[config.mk]
export PLATFORM = asap7
export DESIGN_NAME = forwarding_scoreboard_flat
export DESIGN_NICKNAME = d
export VERILOG_FILES = /design/src/rtl/forwarding_scoreboard_if.sv /design/src/rtl/forwarding_scoreboard.sv /design/src/flat_wrapper.sv
export SDC_FILE = /design/constraint.sdc
export NUM_CORES = 1
export LEC_CHECK = 0
export ABC_AREA = 0
export BUFFER_PORTS_ARGS = -buffer_cell BUFx2_ASAP7_75t_R
export CAP_MARGIN = 10
export CORE_UTILIZATION = 25
export CORNER = WC
export DETAILED_ROUTE_END_ITERATION = 10
export PLACE_DENSITY = 0.54
export SETUP_SLACK_MARGIN = 5.0
export SLEW_MARGIN = 10
export SYNTH_ARGS = -nofsm -noshare
export SYNTH_HDL_FRONTEND = slang
export SYNTH_HIERARCHICAL = 1
export SYNTH_MINIMUM_KEEP_SIZE = 0
export SYNTH_SLANG_ARGS = --single-unit
[constraint.sdc]
# times in ps, capacitances in fF
create_clock -name clk -period 511 [get_ports clk]
set_input_delay 51.1 -clock clk [delete_from_list [all_inputs] [get_ports clk]]
set_output_delay 51.1 -clock clk [all_outputs]
set_load 5 [all_outputs]
[src/rtl/forwarding_scoreboard_if.sv]
// Pipeline-side bundle for forwarding_scoreboard: EX insertion, late load data,
// per-source bypass results and the register-file write port.
interface forwarding_scoreboard_if #(
  parameter int XLEN    = 32,
  parameter int RADDR_W = 5,
  parameter int NUM_SRC = 2,
  parameter int DEPTH   = 3
);
  localparam int SEL_W = $clog2(DEPTH + 1);

  logic                       hold;
  logic                       flush;
  logic                       ex_valid;
  logic                       ex_reg_write;
  logic [RADDR_W-1:0]         ex_rd_addr;
  logic [XLEN-1:0]            ex_result;
  logic                       ex_result_ready;
  logic                       late_valid;
  logic [XLEN-1:0]            late_data;
  logic [NUM_SRC*RADDR_W-1:0] src_addr;
  logic [NUM_SRC*SEL_W-1:0]   fwd_sel;
  logic [NUM_SRC*XLEN-1:0]    fwd_data;
  logic                       stall;
  logic                       late_wait;
  logic                       wb_en;
  logic [RADDR_W-1:0]         wb_addr;
  logic [XLEN-1:0]            wb_data;

  modport master (
    output hold, flush, ex_valid, ex_reg_write, ex_rd_addr, ex_result, ex_result_ready,
           late_valid, late_data, src_addr,
    input  fwd_sel, fwd_data, stall, late_wait, wb_en, wb_addr, wb_data
  );
  modport slave (
    input  hold, flush, ex_valid, ex_reg_write, ex_rd_addr, ex_result, ex_result_ready,
           late_valid, late_data, src_addr,
    output fwd_sel, fwd_data, stall, late_wait, wb_en, wb_addr, wb_data
  );
endinterface

[src/rtl/forwarding_scoreboard.sv]
// Shadow pipeline of in-flight register writes behind EX with youngest-first bypass
// resolution, load-use stall and retire write port. Optional stats: FWD_SCOREBOARD_STATS_EN.
module fwd_resolve #(
  parameter int XLEN    = 32,
  parameter int RADDR_W = 5,
  parameter int DEPTH   = 3,
  parameter int SEL_W   = 2
) (
  input  logic [RADDR_W-1:0]            src,
  input  logic [DEPTH-1:0]              vld,
  input  logic [DEPTH-1:0]              rdy,
  input  logic [DEPTH-1:0][RADDR_W-1:0] rd,
  input  logic [DEPTH-1:0][XLEN-1:0]    data,
  output logic [SEL_W-1:0]              sel,
  output logic [XLEN-1:0]               dat,
  output logic                          stl
);
  logic hit;

  // First match wins, so a younger not-ready write masks any older ready one.
  always_comb begin
    sel = '0;
    dat = '0;
    stl = 1'b0;
    hit = 1'b0;
    for (int i = 0; i < DEPTH; i++) begin
      if (!hit && vld[i] && rd[i] == src && src != '0) begin
        hit = 1'b1;
        if (rdy[i]) begin
          sel = SEL_W'(i + 1);
          dat = data[i];
        end else begin
          stl = 1'b1;
        end
      end
    end
  end
endmodule

module forwarding_scoreboard #(
  parameter int XLEN       = 32,
  parameter int RADDR_W    = 5,
  parameter int NUM_SRC    = 2,
  parameter int DEPTH      = 3,
  parameter int LATE_STAGE = 0
) (
  input logic clk,
  input logic rst,
  forwarding_scoreboard_if.slave bus
`ifdef FWD_SCOREBOARD_STATS_EN
  ,
  output logic [31:0] stat_fwd_cnt,
  output logic [31:0] stat_stall_cnt
`endif
);
  localparam int SEL_W = $clog2(DEPTH + 1);

  logic [DEPTH-1:0]              e_vld, e_rdy;
  logic [DEPTH-1:0][RADDR_W-1:0] e_rd;
  logic [DEPTH-1:0][XLEN-1:0]    e_data;

  logic [NUM_SRC-1:0][SEL_W-1:0] sel_v;
  logic [NUM_SRC-1:0][XLEN-1:0]  dat_v;
  logic [NUM_SRC-1:0]            src_stall;
  logic                          cap, adv, ins_vld;

  for (genvar s = 0; s < NUM_SRC; s++) begin : g_src
    fwd_resolve #(.XLEN(XLEN), .RADDR_W(RADDR_W), .DEPTH(DEPTH), .SEL_W(SEL_W)) u_res (
      .src (bus.src_addr[s*RADDR_W +: RADDR_W]),
      .vld (e_vld),
      .rdy (e_rdy),
      .rd  (e_rd),
      .data(e_data),
      .sel (sel_v[s]),
      .dat (dat_v[s]),
      .stl (src_stall[s])
    );
  end

  assign bus.fwd_sel   = sel_v;
  assign bus.fwd_data  = dat_v;
  assign bus.stall     = |src_stall;
  assign cap           = e_vld[LATE_STAGE] && !e_rdy[LATE_STAGE] && bus.late_valid;
  assign bus.late_wait = e_vld[LATE_STAGE] && !e_rdy[LATE_STAGE] && !bus.late_valid;
  assign adv           = !bus.hold && !bus.late_wait;
  assign ins_vld       = bus.ex_valid && bus.ex_reg_write && bus.ex_rd_addr != '0 &&
                         !bus.flush && !bus.stall;

  // Retire port is gated in the reset cycle so nothing squashed reaches the regfile.
  assign bus.wb_en   = e_vld[DEPTH-1] && !bus.hold && !rst;
  assign bus.wb_addr = e_rd[DEPTH-1];
  assign bus.wb_data = e_data[DEPTH-1];

  always_ff @(posedge clk) begin
    if (rst) begin
      e_vld  <= '0;
      e_rdy  <= '0;
      e_rd   <= '0;
      e_data <= '0;
    end else if (adv) begin
      e_vld  <= {e_vld[DEPTH-2:0], ins_vld};
      e_rdy  <= {e_rdy[DEPTH-2:0], bus.ex_result_ready};
      e_rd   <= {e_rd[DEPTH-2:0], bus.ex_rd_addr};
      e_data <= {e_data[DEPTH-2:0], bus.ex_result};
      // Captured load data rides along with the shift.
      if (cap) begin
        e_rdy[LATE_STAGE+1]  <= 1'b1;
        e_data[LATE_STAGE+1] <= bus.late_data;
      end
    end else if (cap) begin
      e_rdy[LATE_STAGE]  <= 1'b1;
      e_data[LATE_STAGE] <= bus.late_data;
    end
  end

  always_ff @(posedge clk)
    if (!rst && e_vld[DEPTH-1]) assert (e_rdy[DEPTH-1]);

`ifdef FWD_SCOREBOARD_STATS_EN
  always_ff @(posedge clk) begin
    if (rst) begin
      stat_fwd_cnt   <= '0;
      stat_stall_cnt <= '0;
    end else if (!bus.hold) begin
      if (|sel_v && stat_fwd_cnt != '1)      stat_fwd_cnt   <= stat_fwd_cnt + 32'd1;
      if (bus.stall && stat_stall_cnt != '1) stat_stall_cnt <= stat_stall_cnt + 32'd1;
    end
  end
`endif
endmodule

[src/flat_wrapper.sv]
// flat-port wrapper written by rule: the top's interface ports become plain ports
module forwarding_scoreboard_flat 
#(
  parameter int XLEN       = 32,
  parameter int RADDR_W    = 5,
  parameter int NUM_SRC    = 2,
  parameter int DEPTH      = 3,
  parameter int LATE_STAGE = 0
)
  (clk, rst, bus_hold, bus_flush, bus_ex_valid, bus_ex_reg_write, bus_ex_rd_addr, bus_ex_result, bus_ex_result_ready, bus_late_valid, bus_late_data, bus_src_addr, bus_fwd_sel, bus_fwd_data, bus_stall, bus_late_wait, bus_wb_en, bus_wb_addr, bus_wb_data);
  forwarding_scoreboard_if #(.XLEN(XLEN), .RADDR_W(RADDR_W), .NUM_SRC(NUM_SRC), .DEPTH(DEPTH)) bus_i ();
  input logic clk;
  input logic rst;
  input wire logic [$bits(bus_i.hold)-1:0] bus_hold;
  input wire logic [$bits(bus_i.flush)-1:0] bus_flush;
  input wire logic [$bits(bus_i.ex_valid)-1:0] bus_ex_valid;
  input wire logic [$bits(bus_i.ex_reg_write)-1:0] bus_ex_reg_write;
  input wire logic [$bits(bus_i.ex_rd_addr)-1:0] bus_ex_rd_addr;
  input wire logic [$bits(bus_i.ex_result)-1:0] bus_ex_result;
  input wire logic [$bits(bus_i.ex_result_ready)-1:0] bus_ex_result_ready;
  input wire logic [$bits(bus_i.late_valid)-1:0] bus_late_valid;
  input wire logic [$bits(bus_i.late_data)-1:0] bus_late_data;
  input wire logic [$bits(bus_i.src_addr)-1:0] bus_src_addr;
  output wire logic [$bits(bus_i.fwd_sel)-1:0] bus_fwd_sel;
  output wire logic [$bits(bus_i.fwd_data)-1:0] bus_fwd_data;
  output wire logic [$bits(bus_i.stall)-1:0] bus_stall;
  output wire logic [$bits(bus_i.late_wait)-1:0] bus_late_wait;
  output wire logic [$bits(bus_i.wb_en)-1:0] bus_wb_en;
  output wire logic [$bits(bus_i.wb_addr)-1:0] bus_wb_addr;
  output wire logic [$bits(bus_i.wb_data)-1:0] bus_wb_data;
  assign bus_i.hold = bus_hold;
  assign bus_i.flush = bus_flush;
  assign bus_i.ex_valid = bus_ex_valid;
  assign bus_i.ex_reg_write = bus_ex_reg_write;
  assign bus_i.ex_rd_addr = bus_ex_rd_addr;
  assign bus_i.ex_result = bus_ex_result;
  assign bus_i.ex_result_ready = bus_ex_result_ready;
  assign bus_i.late_valid = bus_late_valid;
  assign bus_i.late_data = bus_late_data;
  assign bus_i.src_addr = bus_src_addr;
  assign bus_fwd_sel = bus_i.fwd_sel;
  assign bus_fwd_data = bus_i.fwd_data;
  assign bus_stall = bus_i.stall;
  assign bus_late_wait = bus_i.late_wait;
  assign bus_wb_en = bus_i.wb_en;
  assign bus_wb_addr = bus_i.wb_addr;
  assign bus_wb_data = bus_i.wb_data;
  forwarding_scoreboard #(.XLEN(XLEN), .RADDR_W(RADDR_W), .NUM_SRC(NUM_SRC), .DEPTH(DEPTH), .LATE_STAGE(LATE_STAGE)) u_core (.clk(clk), .rst(rst), .bus(bus_i));
endmodule
==> results.ini, run 1 <==
[power_and_ir_drop]
leakage_nw=2230
intPower_w=0.000551
power_frac_comb_pct=22.8
p_switching_w=0.000213
power_frac_seq_pct=32.6
power_density_mw_per_mm2=5090
ir_drop_uv=3010
p_sw_share_pct=27.9
clockPowerShare_pct=44.6

[critical_path]
crit_path_end_kind=output pin
critPathRequiredTime_ps=460
cp_data_arrival_time_ps=577
cp_max_fo=7
reg2regPathDepth=12
start_kind=flop
worstSetupPathType=reg2out

[routing]
drt_iter0_drc=252
first_pass_iters=4
drt_wl_total_um=3670
drt.antenna.violating_nets=0
wl_per_cell_um=2.65
vias=9885
drc=0
via_per_inst=7.15

[outcome]
violations=setup timing
status=finished, violations left

[finish]
final_cell_mix=BUFx2, DFFHQNx1, INVx1
nNetsFinal=1301
drive_above_1_share_pct=52.9
areaGrowthSynthToFinish_pct=31.9
layout_commonest_cell=BUFx2
diodes=0

[sta]
finalCritPeriodShare_pct=123
fmax_mhz=1590
period_minus_slack_ps=628
slew_headroom_pct=40.3
fin_ws_ps=-117
rsz0062_at_grt=true
holdWs_ps=4.47
skew_ps=8.13
final_hold_viol_count=0
tightest_slew_ps=191
finalSetupViolCount=70
maxSlewViolCount=0

[clock_tree]
clock-sinks=117
htreeDepth=4
root_buffer=BUFx8
clock_latency_ps=114
cts_max_path_buffers=2
cts_tree=built
path_clk_slew_ps=18
cts_made_buffers=17

[die]
row_count=78
start_util_pct=25.4
io_pins=195
die_w_um=23.4
die_area_um2=546
chipHeight_um=23.4
coreArea_um2=449

[placed_design]
dp_hpwl_um=2640
place_congestion=0.553
dpl_worst_slack_ps=-30.6
io_buffers=194

[min_path]
holdPathStages=4
worstHoldPathType=in2reg

[synth]
syn_nets=1019
syn_area_um2=114
synthArstFlopShare_pct=0
ys_warn_count=35
ys_types=38
ys.flop_type=DFFHQNx1
yosys_register_bits=117
synth_seq_area_share_pct=29.9
netlist_instances=932
syn_avg_cell_area_um2=0.122

[grt]
grt_usage_pct=8.07
grt_pass1_wl_um=5340
grt_max_degree=41
grt_pass1_vias=9331
overflow=0

[flow_run]
drv_cap=0

-- power groups by stage --
stage          sequential, W  combinational (W)  clock [W]
2_1_floorplan       0.000254           0.000134          0
3_3_place_gp        0.000255           0.000154          0
3_5_place_dp        0.000255           0.000155          0
4_1_cts             0.000250           0.000174   0.000346
5_1_grt             0.000251           0.000184   0.000355
6_report            0.000250           0.000174   0.000342
-- repair_timing --
action                                  in CTS  in global routing
hold endpoints to repair                    64                  0
setup buffers                               10                  5
pin swaps                                   28                 31
endpoints found under the setup margin      70                 71
hold buffers                               124                  0
cloned                                       5                  2
resized for setup                          150                 34
-- Yosys cell counts (2+ instances only) --
master	n	area [um^2]
INVx1	123	5.38
DFFHQNx1	117	34.1
BUFx2	116	8.46
AOI21x1	98	11.4
AND4x1	61	6.23
AO21x1	57	4.99
OA211x2	52	6.07
NAND2x1	46	4.02
OAI21x1	32	3.73
AND2x2	28	2.45
BUFx3	28	2.45
AO32x1	24	2.80
AO221x2	20	3.21
BUFx6f	19	2.77
XOR2x2	16	2.57
AO221x1	14	2.04
XNOR2x2	14	2.25
OR2x2	12	1.05
AO222x2	8	1.40
AND5x1	6	0.700
NAND3x1	5	0.802
OR4x1	5	0.510
AND3x1	3	0.262
BUFx12f	3	0.787
BUFx4f	3	0.350
OR5x1	3	0.350
AND3x4	2	0.408
AO211x2	2	0.467
AOI211x1	2	0.350
INVx2	2	0.117
NOR3x1	2	0.321
OA22x2	2	0.292
OR3x1	2	0.175
-- sequential cells by signal, indices dropped and copies added (netlist names) --
| signal | cells |
|---|---|
| u_core/e_rdy | 3 |
| u_core/bus.wb_data | 32 |
| u_core/bus.wb_addr | 5 |
| u_core/e_data | 64 |
| u_core/e_vld | 3 |
| u_core/e_rd | 10 |
-- worst paths after layout --
path | end | slack [ps] | startpoint
setup / recovery | bus_fwd_data[9] | -117 | u_core/e_rd[5]
hold / removal | u_core/e_data[9] | 4 | bus_late_data[9]
setup reg to reg | u_core/e_vld[0] | -58 | u_core/e_rd[1]
hold reg to reg | u_core/e_data[59] | 98 | u_core/e_data[59]
-- layer usage --
layer	vias to the layer above	global-route usage (%)	wire, um
M1	3771	-	-
M4	104	3.33	336
M7	-	0	0
M6	0	0	0
M2	5392	18.3	1480
M5	0	1.67	96
M3	618	16.1	1750
-- worst max-delay path: stages, from the launching register on --
cell and delay, ps:
DFFHQNx1 85, INVx2 23, XNOR2x2 46, AND4x2 61, AOI211x1 45, BUFx6f 42
AND3x4 50, AO222x2 72, BUFx6f 34
-- cell families after synthesis --
kind of cell,Yosys count,share of synthesized area (%)
simple gates,175,15.1
buf+inv,295,17.9
compound gates,315,32.8
flops,117,29.9
xor+xnor,30,4.22
-- stage by stage --
stage,total power [W],cell area [um^2],util [%],std cells,setup TNS (ps)
final,0.000766,150,33.5,1383,-7258
after global routing,0.000789,150,33.5,1383,-8661
after CTS,0.000770,149,33.1,1376,-7644
after detailed placement,0.000410,127,28.2,1205,-911
after global placement,0.000409,127,28.2,1205,-750
after floorplan,0.000388,114,-,932,0
-- cell type report --
type | count | area (um^2)
Fill cell | 2199 | 299
Timing Repair Buffer | 427 | 36.8
Clock buffer | 28 | 7.28
Multi-Input combinational cell | 525 | 61.6
Inverter | 126 | 5.82
Sequential cell | 117 | 34.1
Tap cell | 156 | 4.55
Clock inverter | 4 | 0.292
(Power assumes the default switching activity.)
==> run 2: changes to the inputs <==
--- a/config.mk
+++ b/config.mk
@@ -11,6 +11,7 @@
 export CORE_UTILIZATION = 25
 export CORNER = WC
 export DETAILED_ROUTE_END_ITERATION = 10
+export MAX_ROUTING_LAYER = M5
 export PLACE_DENSITY = 0.54
 export SETUP_SLACK_MARGIN = 5.0
 export SLEW_MARGIN = 10
==> run 2 against run 1 <==
Compared with the run above:
- the run still ends with setup timing unresolved
- utilization is 0.41 points higher
- highest routed layer unchanged
- largest power group unchanged
- sequential share of layout area shrank 0.27 points
- sequential cell count stayed put
- global-route usage up 2.4 points
- via count down 0.15%
- cell count increased by 0.72%
- clock skew is 0.74 ps higher
==> results.ini, run 2 (same netlist as run 1, synthesis figures left out) <==
[outcome]
status=finished, violations left
violations=setup timing

[placed_design]
place_area_um2=127
place_congestion=0.601
dpl_worst_slack_ps=-31.6
dp_hpwl_um=2640
io_buffers=194

[finish]
drive_above_1_share_pct=53.2
final_cell_mix=BUFx2, DFFHQNx1, INVx1
diodes=0
largest_register_ffs=64
fillers=2189
areaGrowthSynthToFinish_pct=33.5
fin_area_um2=152
regMostFlops=u_core/e_data
layout_commonest_cell=BUFx2
utilization_pct=33.9
nNetsFinal=1311

[grt]
overflow=0
grt_max_degree=41
grt_usage_pct=10.4
grt_pass1_wl_um=5310
grt_pass1_vias=9161

[routing]
first_pass_iters=4
drc=0
routed.top_layer=M5
vias=9870
wl_m2_um=1490
m4_length_um=349
drt_wl_total_um=3720
wl_m3_um=1770
via_per_inst=7.09
wl_per_cell_um=2.67
drt.antenna.violating_nets=0
drt_iter0_drc=202

[critical_path]
critPathRequiredTime_ps=460
cp_max_fo=7
reg2regPathDepth=13
r2r_start=u_core/e_rd[1]
worstSetupPathType=reg2out
critPathLaunch=u_core/e_rd[1]
r2r_slack_ps=-88
crit_path_end_kind=output pin
cp_data_arrival_time_ps=577
start_kind=flop

[sta]
skew_ps=8.87
maxSlewViolCount=0
final_hold_viol_count=0
fin_ws_ps=-118
slew_headroom_pct=48.2
holdWs_ps=4.33
fmax_mhz=1590
finalCritPeriodShare_pct=123
rsz0062_at_grt=true
finalSetupViolCount=70
period_minus_slack_ps=629
tightest_slew_ps=166

[power_and_ir_drop]
p_sw_share_pct=28.1
power_density_mw_per_mm2=5220
leakage_nw=2290
ir_drop_uv=2860
intPower_w=0.000569
power_frac_comb_pct=22.0
power_frac_seq_pct=31.4
p_switching_w=0.000223
clockPowerShare_pct=46.5

[min_path]
holdPathStages=4
min_from=bus_late_data[9]
worstHoldPathType=in2reg

[die]
die_w_um=23.4
io_pins=195
chipHeight_um=23.4
row_count=78
start_util_pct=25.4
die_area_um2=546
coreArea_um2=449

[clock_tree]
clock-sinks=117
htreeDepth=4
root_buffer=BUFx8
cts_made_buffers=17
cts_max_path_buffers=2
path_clk_slew_ps=19
clock_latency_ps=115
cts_tree=built

[flow_run]
drv_cap=0

[run 2: cell count changes in the layout (fill, tap and decap cells not counted), moves of 2 or more]
cell	change
INVx3	-2
BUFx4f	-5
BUFx6f	+3
AND2x4	+5
INVx5	+3
INVx6	+2
BUFx10	+2
AND2x2	-5
BUFx3	+3
[run 2: per-stage QoR]
stage	setup TNS [ps]	instances	power (W)
4_1_cts	-7539	1380	0.000798
3_5_place_dp	-844	1204	0.000410
6_report	-7510	1393	0.000795
3_3_place_gp	-736	1204	0.000409
5_1_grt	-8912	1393	0.000818
2_1_floorplan	0	932	0.000388
[run 2: final cells by class]
| type | count | area [um^2] | area share (%) |
|---|---|---|---|
| tap | 156 | 4.55 | 2.99 |
| timing repair buffer | 437 | 37.7 | 24.8 |
| sequential | 117 | 34.1 | 22.4 |
| inverter | 126 | 5.82 | 3.82 |
| clock inverter | 8 | 1.01 | 0.661 |
| clock buffer | 24 | 7.44 | 4.88 |
| multi-input combinational | 525 | 61.6 | 40.5 |
[run 2: per-layer routing]
layer	vias up	global-route usage [%]
M2	5349	17.8
M7	-	-
M3	610	16.2
M4	119	3.38
M6	0	-
M1	3792	-
M5	0	1.67
[run 2: timing repair]
item / CTS / global route
hold buffers: 124 / 0
pin swaps: 34 / 11
cloned: 5 / 4
endpoints found under the setup margin: 70 / 71
setup buffers: 15 / 9
resized for setup: 156 / 37
endpoints found under the hold margin: 64 / 0
[run 2: path summary, 6_finish.rpt]
check,end
setup / recovery,bus_stall
hold / removal,u_core/e_data[9]
setup reg to reg,u_core/e_vld[0]
hold reg to reg,u_core/e_data[58]
[run 2: power by group through the flow]
stage	registers [W]	clock network (W)	logic, W
finish	0.000250	0.000370	0.000175
global route	0.000250	0.000383	0.000184
CTS	0.000250	0.000374	0.000174
detailed placement	0.000255	0	0.000155
global placement	0.000255	0	0.000154
floorplan	0.000254	0	0.000134
[run 2: worst max-delay path, stage by stage, from the launching register on]
cell and delay [ps]:
DFFHQNx1 79, INVx2 23, XOR2x2 42, OR4x1 74, BUFx3 41, NOR3x2 46, BUFx3 43, AOI21x1 15
BUFx3 31, OR2x2 36, BUFx6f 31
